[src/rtl/cpu_sequencer.sv]
// Multi-cycle fetch/decode/execute sequencer for the accumulator CPU.
// Owns PC/IR/MDR, the shared memory port and run/halt control.
module cpu_sequencer #(
    parameter int                ADDR_W   = 13,
    parameter int                DATA_W   = 16,
    parameter logic [ADDR_W-1:0] RESET_PC = '0
) (
    input  logic              clk,
    input  logic              rst,
    input  logic              start,
    input  logic              ac_zero,
    input  logic              mem_ack,
    input  logic [DATA_W-1:0] mem_rdata,
    output logic              mem_req,
    output logic              mem_we,
    output logic [ADDR_W-1:0] mem_addr,
    output logic [ADDR_W-1:0] pc,
    output logic [DATA_W-1:0] ir,
    output logic [2:0]        opcode,
    output logic [DATA_W-1:0] mdr,
    output logic              ex_strobe,
    output logic              busy,
    output logic              halted
);

    typedef enum logic [2:0] {
        S_IDLE,
        S_FETCH,
        S_DECODE,
        S_MEM,
        S_EXEC,
        S_HALT
    } state_t;

    localparam logic [2:0] OP_LDA = 3'b000;
    localparam logic [2:0] OP_STA = 3'b001;
    localparam logic [2:0] OP_ADD = 3'b010;
    localparam logic [2:0] OP_SUB = 3'b011;
    localparam logic [2:0] OP_JMP = 3'b100;
    localparam logic [2:0] OP_JEZ = 3'b101;
    localparam logic [2:0] OP_LDI = 3'b110;
    localparam logic [2:0] OP_HLT = 3'b111;

    state_t            state;
    state_t            state_nxt;
    logic [ADDR_W-1:0] target;

    assign opcode = ir[DATA_W-1 -: 3];
    assign target = ir[ADDR_W-1:0];

    // State register plus PC/IR/MDR updates tied to the current state
    always_ff @(posedge clk) begin
        if (rst) begin
            state <= S_IDLE;
            pc    <= RESET_PC;
            ir    <= '0;
            mdr   <= '0;
        end else begin
            state <= state_nxt;
            case (state)
                S_IDLE, S_HALT: begin
                    if (start) pc <= RESET_PC;
                end
                S_FETCH: begin
                    if (mem_ack) begin
                        ir <= mem_rdata;
                        pc <= pc + ADDR_W'(1);
                    end
                end
                S_MEM: begin
                    if (mem_ack && opcode != OP_STA) mdr <= mem_rdata;
                end
                S_EXEC: begin
                    if (opcode == OP_JMP || (opcode == OP_JEZ && ac_zero)) pc <= target;
                end
                default: ;
            endcase
        end
    end

    always_comb begin
        state_nxt = state;
        case (state)
            S_IDLE:   if (start) state_nxt = S_FETCH;
            S_FETCH:  if (mem_ack) state_nxt = S_DECODE;
            S_DECODE: begin
                case (opcode)
                    OP_LDA, OP_STA, OP_ADD, OP_SUB: state_nxt = S_MEM;
                    OP_JMP, OP_JEZ, OP_LDI:         state_nxt = S_EXEC;
                    OP_HLT:                         state_nxt = S_HALT;
                    default:                        state_nxt = S_HALT;
                endcase
            end
            S_MEM:    if (mem_ack) state_nxt = S_EXEC;
            S_EXEC:   state_nxt = S_FETCH;
            S_HALT:   if (start) state_nxt = S_FETCH;
            default:  state_nxt = S_IDLE;
        endcase
    end

    // Outputs are decoded from registered state only, so they never glitch on inputs
    always_comb begin
        mem_req   = 1'b0;
        mem_we    = 1'b0;
        mem_addr  = '0;
        ex_strobe = 1'b0;
        busy      = 1'b0;
        halted    = 1'b0;
        case (state)
            S_FETCH: begin
                mem_req  = 1'b1;
                mem_addr = pc;
                busy     = 1'b1;
            end
            S_DECODE: busy = 1'b1;
            S_MEM: begin
                mem_req  = 1'b1;
                mem_we   = (opcode == OP_STA);
                mem_addr = target;
                busy     = 1'b1;
            end
            S_EXEC: begin
                ex_strobe = 1'b1;
                busy      = 1'b1;
            end
            S_HALT:  halted = 1'b1;
            default: ;
        endcase
    end

endmodule

[config.mk]
export PLATFORM = ihp-sg13g2
export DESIGN_NAME = cpu_sequencer
export DESIGN_NICKNAME = d
export VERILOG_FILES = /design/src/rtl/cpu_sequencer.sv
export SDC_FILE = /design/constraint.sdc
export NUM_CORES = 1
export LEC_CHECK = 0
export BUFFER_PORTS_ARGS = -buffer_cell sg13g2_buf_2
export CORE_UTILIZATION = 32
export DETAILED_ROUTE_END_ITERATION = 10
export SYNTH_ARGS = -nofsm -noshare
export SYNTH_HDL_FRONTEND = slang
export SYNTH_SLANG_ARGS = --single-unit
[constraint.sdc]
create_clock -name clk -period 1.3 [get_ports clk]
set_input_delay 0.13 -clock clk [delete_from_list [all_inputs] [get_ports clk]]
set_output_delay 0.13 -clock clk [all_outputs]
set_load 0.005 [all_outputs]
Word-level counts from Yosys, hierarchy flattened:

Memory sizes are Yosys's and may differ from the RTL's. A register that Yosys moved wholly into a read port is not among the register bits.
Cells that the tools add are included.
Widths: inputs -> output; s select.

* muxes and demuxes: 16
* add/sub/neg operators: 1
* reduce and logical (&&, ||, !) cells: 12
* equality and inequality tests: 13

Operators by type and width (count)
* $mux 13: 3
* $pmux 13 s3: 1
* $pmux 13 s2: 1
* $mux 3: 5
* $pmux 3 s5: 1
* $add 13x1->13 const B: 1
* $eq 3x3->1 const B: 4
* $eq 3x1->1 const B: 2
* $eq 3x2->1 const B: 2
* $ne 2x2->1 const B: 3
* $mux 1: 5
* $reduce_and 2->1: 2
* $reduce_and 4->1: 1
* $reduce_or 2->1: 2
* $reduce_or 4->1: 1
* $logic_not 3->1: 1
* $ne 3x1->1 const B: 1
* $reduce_and 3->1: 1
* $reduce_bool 3->1: 1
* $logic_and 1x1->1: 2
* $ne 2x1->1 const B: 1
* $logic_or 1x1->1: 1

* bits in read-only memories: 24
* register bits: 48
* input bits: 21
* output and inout port bits: 66
* memories kept: 1

Memories
* (name not given): depth 8, bits a word 3, rd ports 1, clocked after Yosys merged registers in 1, write ports 0, line 87 `case (opcode)`

Logic depth before layout (Yosys ltp):

Gate-level depths: netlist of run 1.

* word-level depth: 5
* mapped depth: 9
* mapped depth without buffers: 5

Worst setup path before layout of run 1:

No wires, ideal clock.

* path kind: flip-flop to flip-flop
* start: register state[1]
* end: register pc[10]
* data required time: 1.174 ns
* slack: 0.229 ns
* buffers on the path: 4
* arrival time: 0.945 ns
* cell stages (with the launch flop): 10
* clock period less this slack: 1.071 ns
* cells stage by stage: dfrbpq_1 -> buf_8 -> nor2_2 -> and2_1 -> buf_4 -> a221oi_1 -> buf_4 -> buf_8 -> a21o_1 -> a21oi_1

* cells in the longest elaborated chain, start to end: 4

Ends and longest elaborated chain
* start: declaration: line 44 `state_t state;`
* start signal: assignment: line 59 `state <= state_nxt;`
* $eq 3x3->1 / $logic_not 3->1 (equally long branches): line 60 `case (state)`
* $reduce_or 2->1 (no line)
* $ne 2x1->1 (no line) / $reduce_bool 3->1 (equally long branches)
* $reduce_and 4->1 (no line)
* end signal: assignment: line 67 `pc <= pc + ADDR_W'(1);`
* end signal: assignment: line 74 `if (opcode == OP_JMP || (opcode == OP_JEZ && ac_zero)) pc <= target;`
* end: declaration: line 17 `output logic [ADDR_W-1:0] pc,`

Parallel ways exist; a longest one is shown, timed or not.
A chain may end at the register's enable or synchronous reset.

Final worst setup path of run 1:

* start: register ir[15]
* end: register pc[9]

* cells in the longest elaborated chain, start to end: 5

Ends and longest elaborated chain
* start: declaration: line 18 `output logic [DATA_W-1:0] ir,`
* start signal: assignment: line 66 `ir <= mem_rdata;`
* $eq 3x3->1: line 74
* $logic_and 1x1->1: line 74
* $logic_or 1x1->1 *: line 74
* $ne 2x2->1 (no line) *
* $reduce_and 4->1 (no line) *

Every way passes the cells marked *; elsewhere a longest branch is shown, timed or not.

==> impl_summary.md, run 1 <==
STA
The number of max-fanout violations in the final report is 0. The final hold violation count is 0. The final hold slack is approximately 0.054 ns. The final count of pins violating max slew is 0. Clock skew on the completed layout was measured at approximately 0.0058 ns. Dividing the final minimum period by the clock period gives 94.0%. For this run, the top clock speed supported by timing is a little over 800 MHz. The worst path needs 1.22 ns of the cycle, external delays included.

The max-slew headroom at the worst pin is 91.0%. At the pin with the least slew margin, the transition time is roughly 0.23 ns. The final count of negative-setup-slack endpoints is 0.

Detailed routing
In the routed layout, each cell is associated on average with a via count of approximately 5.4. The detail-routed net length per standard cell is 22.9 um. The first TritonRoute pass finished after 4 iterations. The routed layout has approximately 2.8k vias. In the routed design, unresolved DRC markers number 0. After detailed routing, the total wire length is 12100 um.

The initial detailed-routing violation count is ~210. The number of nets with antenna violations after routing is 0.

Clocking
For the worst-skew pair, the clock arrives at the later sink with an insertion delay of roughly 0.23 ns. The clock edge transition at the registers on the reported setup and hold paths is 0.05 ns. The CTS tree is built. The number of levels the H-tree was split into is 3. In this run, CTS created clock tree buffers numbering 9.

The buffer cell driving the clock tree root is sg13g2_buf_4. No sink is reached through more buffers than the 2 on the longest clock path. The number of clock sinks is 51.

Yosys
Sorting the synthesized cells by area gives the leading types as sg13g2_dfrbpq_1, sg13g2_nand2_1, sg13g2_a21oi_1. After Yosys synthesis, XOR and XNOR cells account for 1.11% of the synthesized area. The number of unique standard cell types used by synthesis is 29. Synthesis handed over a netlist of between 300 and 400 instances. After synthesis, the largest family of logic cells by area is simple AND/OR/NAND/NOR gates. The sequential area share after synthesis is between 40% and 50%. Summing the areas of all and, or, nand and nor instances in the mapped netlist gives 25.6% of the synthesized area. The cell area after synthesis is 0.00522 mm^2. The number of synthesized register bits is 51. The fraction of synthesized cell area taken by the top area cell type is 47.8%.

The synthesized area per cell is ~15 um^2. Multiplexer cells account for 0.347% of the synthesized area. For this run, the number of Yosys warnings is 1. The cell type contributing the most total cell area after synthesis is sg13g2_dfrbpq_1. The leading register cell type out of synthesis is sg13g2_dfrbpq_1.

The synthesized netlist devotes 17.6% of its cell area to compound gates.

Placement
The HPWL after detailed placement is 9950 um. The congestion estimate from routability-driven global placement came to between 0.5 and 0.6. The number of buffers inserted by port buffering is 86. The cell count after placement is 509.

Floorplanning
The floorplan step set the die height to roughly 160 um. The floorplan has 33 rows. The overall die area is 0.0265 mm^2.

The core footprint is 0.0159 mm^2. The die is around 160 um wide. The number of top-level pins is 87. The initial utilization of the core area, before any placement, comes to roughly 33%. The number of tap cells added at floorplan is 0.

GRT
The pin count of the biggest net entering global routing is 9. The initial antenna violation count came to 0. The number of global-route vias before repair is 2891. The residual overflow from global routing is 0. For this run, the total global-route usage over all layers was measured as 6.26%. Global routing consumed, on the Metal4 layer, 0% of the routing resources. The Metal2 routing resource usage after global routing is 15.7%. The busiest layer in global routing is Metal2.

The first global-routing pass estimated roughly 19000 um of wire. Global routing used 9.95% of the available Metal3 tracks.

Final layout
Cells with a size suffix above 1 make up approximately a quarter of the layout. The number of antenna diodes is 0. Once layout is complete, the cells apart from fillers number 527. The number of inserted filler cells in the final layout is 1001.

The final standard cell utilization of the core is 42.2%. In the final design database the tool counted 545 nets. Compared with the post-synthesis result, the final layout area differs by 28.2%.

Pwr
The power density over cell area is about 470 mW/mm^2. VDD sags by at most 4750 uV. In this run the static leakage power is 598 nW.

Worst setup path
The maximum cell stage delay along the critical path is 0.21 ns. The cell type group with the largest total delay on the critical path is simple AND/OR/NAND/NOR gates. The slowest stage of the critical path belongs to the cell sg13g2_dfrbpq_2. For the worst setup path, the data arrival time is 1.34 ns. The critical path is of the flop to flop type. The maximum fanout encountered on the critical timing path is 7. The worst setup path is launched from a flop.

The worst endpoint required time is ~1.4 ns. The critical path contains buffers and inverters numbering 3 combined. The endpoint class of the critical path is a flop.

The critical path goes through nor2b_1, o21ai_1, buf_2, a221oi_1, buf_8, buf_2, or2_1, and4_1. The most numerous cell type found on the critical path is sg13g2_buf_2.

Hold path
The min-delay analysis places its worst path in the category primary input to flop.

Run
The max-cap violation count is 0.

Status
The run finished with clean final reports.
-- placed cells by master, fill, tap and decap left out, types with 3 or more instances in the layout --
cell type | Yosys | routed
sg13g2_or2_1 | 4 | 4
sg13g2_and2_1 | 11 | 11
sg13g2_nand2b_1 | 19 | 18
sg13g2_tiehi | 1 | 51
sg13g2_dfrbpq_2 | 0 | 4
sg13g2_o21ai_1 | 18 | 18
sg13g2_buf_8 | 4 | 4
sg13g2_nand4_1 | 3 | 3
sg13g2_and3_1 | 3 | 3
sg13g2_nor3_1 | 5 | 4
sg13g2_nor2b_1 | 4 | 4
sg13g2_buf_2 | 7 | 95
sg13g2_nor2_1 | 6 | 6
sg13g2_nand3_1 | 6 | 6
sg13g2_xor2_1 | 3 | 3
sg13g2_nor4_1 | 5 | 5
sg13g2_dfrbpq_1 | 51 | 47
sg13g2_buf_1 | 13 | 28
sg13g2_nand2_1 | 93 | 93
sg13g2_a21o_1 | 9 | 9
sg13g2_inv_1 | 16 | 20
sg13g2_buf_4 | 3 | 13
sg13g2_a22oi_1 | 7 | 7
sg13g2_a21oi_1 | 61 | 59
-- cell type report --
class                   instances  area [um^2]  share of cell area (%)
clock buffers                   9          131                    1.95
clock inverters                 5         27.2                   0.406
inverters                      16         88.9                    1.33
multi-input cells             264         2360                    35.2
flip-flops and latches         51         2510                    37.4
tie cells                      51          370                    5.53
repair buffers                131         1220                    18.2
-- power breakdown --
| part | switching [mW] | internal [mW] |
|---|---|---|
| Sequential | 0.0333 | 2.17 |
| Combinational | 0.192 | 0.159 |
| Clock | 0.349 | 0.267 |
| Total | 0.574 | 2.60 |
-- path summary, 6_finish.rpt --
kind / endpoint / slack, ns / depth (start not counted) / start
hold reg to reg: mdr[2] / 0.30 / 2 / mdr[2]
setup / recovery: pc[9] / 0.08 / 8 / ir[15]
hold / removal: ir[15] / 0.05 / 2 / rst
setup reg to reg: pc[9] / 0.08 / 8 / ir[15]
-- sequential cells by signal, summed over array words and instances, names as in the netlist, named ones only --
| signal | count |
|---|---|
| pc | 13 |
| mdr | 16 |
| state | 3 |
| ir | 16 |
-- per-layer routing --
layer / wire length [um] / share of wire [%]
Metal2: 6120 / 51
Metal3: 5280 / 44
Metal4: 640 / 5.3
Metal5: 17 / 0.14
-- Yosys cell counts, types with 4 or more instances --
cell and number:
sg13g2_nand2_1 93, sg13g2_a21oi_1 61, sg13g2_dfrbpq_1 51, sg13g2_nand2b_1 19, sg13g2_o21ai_1 18, sg13g2_inv_1 16, sg13g2_buf_1 13, sg13g2_and2_1 11
sg13g2_a21o_1 9, sg13g2_a22oi_1 7, sg13g2_buf_2 7, sg13g2_nand3_1 6, sg13g2_nor2_1 6, sg13g2_nor3_1 5, sg13g2_nor4_1 5, sg13g2_buf_8 4
sg13g2_nor2b_1 4, sg13g2_or2_1 4
-- through the flow --
step	instance area (um^2)	TNS, ns	worst slack, ns	power (mW)
6_report	6700	0	0.0780	3.17
5_1_grt	6700	-0.00754	-0.00754	3.30
4_1_cts	6590	-0.00440	-0.00440	3.18
3_5_place_dp	6410	0	0.0407	2.56
3_3_place_gp	6410	0	0.0883	2.55
2_1_floorplan	5590	0	0.229	2.44
-- timing repair --
item / CTS / global route
hold buffers: 0 / 0
hold endpoints to repair: 0 / 0
cloned: 0 / 0
setup endpoints to repair: 10 / 24
resized for setup: 7 / 20
pin swaps: 0 / 2
setup buffers: 0 / 4
-- cells by family after synthesis --
logic type                count (synthesis)
muxes                                     1
AOI/OAI and AO/OA                        96
other                                     1
xor gates and xnor gates                  4
and+or+nand+nor                         163
DFF                                      51
buffers and inverters                    43
Note: power is estimated with default switching activity, not from simulation.
==> inputs of run 2 (changes only) <==
--- a/config.mk
+++ b/config.mk
@@ -8,6 +8,8 @@
 export BUFFER_PORTS_ARGS = -buffer_cell sg13g2_buf_2
 export CORE_UTILIZATION = 32
 export DETAILED_ROUTE_END_ITERATION = 10
+export REMOVE_ABC_BUFFERS = 1
+export SLEW_MARGIN = 0
 export SYNTH_ARGS = -nofsm -noshare
 export SYNTH_HDL_FRONTEND = slang
 export SYNTH_SLANG_ARGS = --single-unit
==> run 2 against run 1 <==
  * Cell count increased by 0.19%
  * Die area stayed put
  * Register-to-register slack better by 0.03 ns
  * Worst setup slack better by 0.011 ns
  * Highest routed layer is now Metal4
  * Wire length is 2.6% higher
  * Worst hold slack better by 0.0027 ns
==> impl_summary.md, run 2 (synthesis results as in run 1) <==
Status
Status: complete, no violations (unchanged).

Placement
The post-placement setup slack is 0.0756 ns (was 0.0407 ns). The number of buffers inserted by port buffering is 86 (unchanged). The global placer's final weighted congestion is 0.474 (was 0.536). The cell count after placement is 507 (was 509). The post-DP HPWL was 10000 um (was 9950 um).

Final layout
Commonest non-fill, non-tap cells in the layout: sg13g2_buf_2, sg13g2_nand2_1, sg13g2_a21oi_1 (unchanged). The number of inserted filler cells in the final layout is 1040 (was 1001). The relative area change from synthesis to final layout is 27.4% (was 28.2%).

The proportion of layout cells with a drive suffix above 1 is 22.3% (was 23.5%). The number of antenna diodes was 0 (unchanged). The commonest non-fill, non-tap cell in the layout is sg13g2_buf_2 (unchanged).

The register area is 0.00250 mm^2 (was 0.00251 mm^2). Registers with the most flip-flops: ir x16, mdr x16, pc x13 (unchanged). The number of nets in the layout is 546 (was 545). The area of combinational cells with multiple inputs is 0.00235 mm^2 (was 0.00236 mm^2). The number of standard cells in the final layout excluding fillers is 528 (was 527).

STA
The number of max-fanout violations in the final report came to 0 (unchanged). The slew at the pin closest to its max-slew limit is 0.220 ns (was 0.227 ns). The final count of negative-setup-slack endpoints came to 0 (unchanged). The setup slack of the critical path after layout is 0.0885 ns (was 0.0780 ns).

The maximum achievable frequency is 825 MHz (was 818 MHz). The final clock skew came to 0.00389 ns (was 0.00583 ns). The final hold slack is 0.0571 ns (was 0.0544 ns). The final hold violation count is 0 (unchanged). The max-slew headroom at the worst pin is 91.2% (was 91.0%). The final count of pins violating max slew is 0 (unchanged).

The share of the cycle needed by the critical path after routing was 93.2% (was 94.0%). The minimum period implied by the final worst setup slack is 1.21 ns (was 1.22 ns).

Clocking
The CTS tree is built (unchanged). The number of buffers inserted by hold repair at cts is 0 (unchanged). The number of CTS-inserted buffers is 9 (unchanged). The clock edge transition at the registers on the reported setup and hold paths is 0.05 ns (about the same). The maximum clock path buffer count is 2 (unchanged). The number of levels the H-tree was split into is 3 (unchanged). The latest clock arrival within the worst-skew pair is 0.24 ns (was 0.23 ns). The number of clock sinks is 51 (unchanged). The buffer cell driving the clock tree root is sg13g2_buf_4 (unchanged).

Pwr
The total internal power was 2.58 mW (was 2.60 mW). The maximum vdd ir drop is 5430 uV (was 4750 uV). The sequential cell fraction of total power came to 69.3% (was 69.5%). The power dissipated by switching net loads came to 0.595 mW (was 0.574 mW). The power density over cell area is 477 mW/mm^2 (was 473 mW/mm^2). The combinational fraction of design power is 10.6% (was 11.1%).

The switching portion of total power is 18.7% (was 18.1%). The leakage power is 594 nW (was 598 nW). The clock group share of total power is 20.1% (was 19.4%).

Floorplanning
The initial cell density of the core is 32.9% (unchanged). The horizontal die dimension was 163 um (unchanged). The number of tap cells added at floorplan was 0 (unchanged). The overall die area was 0.0265 mm^2 (unchanged). The number of cell rows is 33 (unchanged). The number of top-level pins is 87 (unchanged).

The vertical die dimension is 163 um (unchanged). The core footprint is 0.0159 mm^2 (unchanged).

Run
The max-cap violation count is 0 (unchanged).

Worst setup path
The critical register-to-register path startpoint is pc[2] (was ir[15]). The maximum cell stage delay along the critical path is 0.22 ns (was 0.21 ns). Cells along the critical path: buf_1, nand2b_2, buf_4, buf_1, a21oi_1, buf_2 (was nor2b_1, o21ai_1, buf_2, a221oi_1, buf_8, buf_2, or2_1, and4_1). The worst endpoint required time is 1.17 ns (was 1.41 ns). The path type of the worst setup path was flop to output port (was flop to flop).

The type of origin of the critical path is a flop (unchanged). The critical path arrival was 1.08 ns (was 1.34 ns). The endpoint class of the critical path is an output port (was flop). The maximum fanout encountered on the critical timing path is 8 (was 7). The worst path buffer plus inverter count is 4 (was 3).

The most prevalent standard cell on the critical path is sg13g2_buf_1 (was sg13g2_buf_2). The cell with the biggest individual delay on the critical path is sg13g2_dfrbpq_2 (unchanged). The cell type group with the largest total delay on the critical path was buffers and inverters (was simple AND/OR/NAND/NOR gates). The critical path launch point is state[2] (was ir[15]).

GRT
The initial antenna violation count is 0 (unchanged). The pin count of the biggest net entering global routing came to 9 (unchanged). The number of global-route vias before repair is 2792 (was 2891). The first-pass GRT wire length is 19100 um (was 18600 um). The residual overflow from global routing is 0 (unchanged). The overall track demand over capacity in global routing is 6.43% (was 6.26%).

Detailed routing
The detail-routed net length per standard cell is 23.4 um (was 22.9 um). The number of detailed-route iterations in the first pass is 4 (unchanged). The initial detailed-routing violation count came to 190 (was 212).

The number of nets with antenna violations after routing is 0 (unchanged). The number of vias per cell after detailed routing is 5.45 (was 5.37). The total number of vias is 2876 (was 2829). The wire length reported by the detailed router was 12400 um (was 12100 um).

The number of design rule violations left after detail routing was 0 (unchanged).

Hold path
The start point of the worst hold path is rst (unchanged). The worst hold-check path type is primary input to flop (unchanged).
==> run 2: metrics by stage <==
stage | cell area (um^2) | power (mW) | util [%] | setup TNS [ns]
after floorplan | 5290 | 2.38 | - | -8.74
after global placement | 6410 | 2.55 | 40.4 | 0
after detailed placement | 6410 | 2.56 | 40.4 | 0
after CTS | 6590 | 3.19 | 41.6 | 0
after global routing | 6660 | 3.30 | 42.0 | -0.0680
final | 6660 | 3.18 | 42.0 | 0
==> run 2: worst paths after layout <==
kind | to | slack, ns | cells past startpoint
worst max-delay path | mem_addr[4] | 0.09 | 6
worst min register to register | mdr[0] | 0.30 | 2
worst max register to register | pc[12] | 0.11 | 7
worst min-delay path | mdr[13] | 0.06 | 2
==> run 2: metal layers <==
layer,vias up,wire length (um),GRT usage [%]
Metal3,69,4970,9.13
Metal2,1292,6900,17.1
Metal1,1515,-,-
Metal4,0,504,0.451
Metal5,-,0,0
==> run 2: layout make-up <==
class                      instances  share of cell area (%)
sequential                        51                    37.6
timing repair buffer             132                    17.9
inverter                          16                    1.31
multi-input combinational        264                    35.2
tie                               51                    5.56
clock buffer                       9                    1.96
clock inverter                     5                   0.409
==> run 2: power by group through the flow <==
stage / logic (mW) / clock network, mW / registers [mW]
final: 0.337 / 0.637 / 2.20
after detailed placement: 0.323 / 0 / 2.23
after global placement: 0.318 / 0 / 2.23
after CTS: 0.330 / 0.663 / 2.20
after global routing: 0.379 / 0.721 / 2.20
after floorplan: 0.151 / 0 / 2.23
==> run 2: timing repair <==
action / CTS / global route
hold endpoints to repair: 0 / 0
resized for setup: 3 / 10
cloned: 0 / 0
setup endpoints to repair: 6 / 20
setup buffers: 3 / 4
pin swaps: 0 / 2
==> inputs of run 3 (changes only) <==
--- a/config.mk
+++ b/config.mk
@@ -8,6 +8,7 @@
 export BUFFER_PORTS_ARGS = -buffer_cell sg13g2_buf_2
 export CORE_UTILIZATION = 32
 export DETAILED_ROUTE_END_ITERATION = 10
+export PLACE_DENSITY = 0.61
 export REMOVE_ABC_BUFFERS = 1
 export SLEW_MARGIN = 0
 export SYNTH_ARGS = -nofsm -noshare
==> run 3 against run 2 <==
  * Clock power decreased by 2%
  * Worst hold slack improved by 0.011 ns
  * Critical path depth decreased by 1
  * Wire length increased by 0.67%
  * First-iteration DRC count decreased by 18%
  * Sequential cell count unchanged
  * Cell count increased by 0.57%
  * Power decreased by 0.12%
==> impl_summary.md, run 3 (synthesis results as in run 1) <==
Status
Status: complete, no violations (unchanged).

Detailed routing
The initial detailed-routing violation count is 156 (was 190). The number of design rule violations left after detail routing is 0 (unchanged). The total number of vias is 2909 (was 2876). The routed length on Metal4 is 496 um (was 504 um). The total length of routed Metal3 wires was 5090 um (was 4970 um). The detail-routed net length per standard cell came to 23.5 um (was 23.4 um). The number of vias per cell after detailed routing was 5.48 (was 5.45).

The routed length on Metal2 is 6860 um (was 6900 um). The number of detailed-route iterations in the first pass is 4 (unchanged). The wire length reported by the detailed router was 12500 um (was 12400 um). The highest routed metal layer is Metal5 (was Metal4).

The number of nets with antenna violations after routing was 0 (unchanged).

STA
The final count of negative-setup-slack endpoints came to 0 (unchanged). The minimum period implied by the final worst setup slack is 1.23 ns (was 1.21 ns). Setup repair after global routing could not meet its margin everywhere. The final clock skew is 0.00377 ns (was 0.00389 ns). The share of the cycle needed by the critical path after routing was 94.3% (was 93.2%). The max-slew headroom at the worst pin is 91.5% (was 91.2%). The summed negative setup slack over all endpoints is 0 ns (unchanged). The slew at the pin closest to its max-slew limit is 0.214 ns (was 0.220 ns). The final hold violation count was 0 (unchanged).

The final count of pins violating max slew is 0 (unchanged). The maximum achievable frequency is 816 MHz (was 825 MHz). The number of max-fanout violations in the final report is 0 (unchanged). The setup slack of the critical path after layout is 0.0741 ns (was 0.0885 ns).

Floorplanning
The number of cell rows is 33 (unchanged). The overall die area was 0.0265 mm^2 (unchanged). The number of tap cells added at floorplan is 0 (unchanged). The number of top-level pins is 87 (unchanged).

The vertical die dimension is 163 um (unchanged). The core footprint is 0.0159 mm^2 (unchanged). The horizontal die dimension is 163 um (unchanged). The initial cell density of the core is 32.9% (unchanged).

Pwr
The maximum vdd ir drop came to 5660 uV (was 5430 uV). The power density over cell area is 478 mW/mm^2 (was 477 mW/mm^2). The leakage power was 591 nW (was 594 nW).

GRT
The residual overflow from global routing came to 0 (unchanged). The number of global-route vias before repair is 2932 (was 2792). The overall track demand over capacity in global routing is 6.49% (was 6.43%). The first-pass GRT wire length was 19400 um (was 19100 um).

The pin count of the biggest net entering global routing is 9 (unchanged). The initial antenna violation count is 0 (unchanged).

Worst setup path
The worst endpoint required time was 1.17 ns (about the same). The endpoint class of the critical path is an output port (unchanged). The path type of the worst setup path is flop to output port (unchanged).

The type of origin of the critical path is a flop (unchanged). The critical path arrival came to 1.10 ns (was 1.08 ns). The maximum fanout encountered on the critical timing path is 8 (unchanged).

Final layout
The number of antenna diodes is 0 (unchanged). The number of standard cells in the final layout excluding fillers is 531 (was 528). Registers with the most flip-flops: ir x16, mdr x16, pc x13 (unchanged).

The number of inserted filler cells in the final layout was 1062 (was 1040). The relative area change from synthesis to final layout was 27.1% (was 27.4%). The proportion of layout cells with a drive suffix above 1 is 21.7% (was 22.3%). Commonest non-fill, non-tap cells in the layout: sg13g2_buf_2, sg13g2_nand2_1, sg13g2_a21oi_1 (unchanged). The number of nets in the layout is 549 (was 546). The commonest non-fill, non-tap cell in the layout is sg13g2_buf_2 (unchanged).

Placement
The post-DP HPWL came to 10100 um (was 10000 um). The global placer's final weighted congestion came to 0.502 (was 0.474). The cell count after placement is 515 (was 507). The post-placement setup slack came to 0.0436 ns (was 0.0756 ns). The number of buffers inserted by port buffering is 86 (unchanged).

Clocking
The maximum clock path buffer count came to 2 (unchanged). The clock edge transition at the registers on the reported setup and hold paths is 0.05 ns (about the same). The number of levels the H-tree was split into came to 3 (unchanged). The latest clock arrival within the worst-skew pair is 0.24 ns (about the same).

The buffer cell driving the clock tree root was sg13g2_buf_4 (unchanged). The CTS tree is built (unchanged). The number of CTS-inserted buffers was 9 (unchanged).

The number of clock sinks came to 51 (unchanged).

Hold path
The worst hold-check path type is primary input to flop (unchanged).

Run
The max-cap violation count is 0 (unchanged).
[run 3: power breakdown]
part | internal, mW | total, mW | switching, mW
combinational | 0.145 | 0.342 | 0.197
clock | 0.267 | 0.627 | 0.360
sequential | 2.17 | 2.20 | 0.0335
total | 2.58 | 3.17 | 0.590
[run 3: path summary, 6_finish.rpt]
path	cells past startpoint	to	start	slack, ns
min	3	ir[3]	mem_rdata[3]	0.07
max reg2reg	7	pc[4]	ir[15]	0.09
min reg2reg	2	mdr[2]	mdr[2]	0.30
max	5	mem_addr[7]	state[2]	0.07
[run 3: metrics by stage]
| step | util, % | power (mW) | area [um^2] | hold slack, ns |
|---|---|---|---|---|
| after floorplan | - | 2.38 | 5290 | 0.183 |
| after global placement | 40.5 | 2.55 | 6420 | 0.286 |
| after detailed placement | 40.5 | 2.56 | 6420 | 0.291 |
| after CTS | 41.6 | 3.19 | 6590 | 0.0561 |
| after global routing | 41.8 | 3.30 | 6640 | 0.0406 |
| final | 41.8 | 3.17 | 6640 | 0.0677 |
[run 3: metal layers]
layer | global-route usage [%] | up-vias
Metal5 | 0 | -
Metal4 | 0 | 2
Metal3 | 9.49 | 85
Metal2 | 17.4 | 1292
Metal1 | - | 1530
[run 3: what timing repair did]
| action | CTS | global route |
|---|---|---|
| hold buffers | 0 | 0 |
| hold endpoints to repair | 0 | 0 |
| setup buffers | 0 | 2 |
| resized for setup | 8 | 8 |
| setup endpoints to repair | 9 | 16 |
| cloned | 0 | 0 |
[run 3: layout make-up]
type	count	area (um^2)	share of cell area [%]
inverters	16	87.1	1.31
clock inverters	5	27.2	0.410
flip-flops and latches	51	2500	37.7
multi-input cells	264	2340	35.2
repair buffers	135	1180	17.8
clock buffers	9	131	1.97
tie cells	51	370	5.58
[run 3: critical path, cell delays in order, from the launching register on]
cell             delay, ns
sg13g2_dfrbpq_2       0.23
sg13g2_buf_1          0.10
sg13g2_nand2b_1       0.14
sg13g2_buf_4          0.13
sg13g2_a21oi_1        0.13
sg13g2_buf_2          0.12
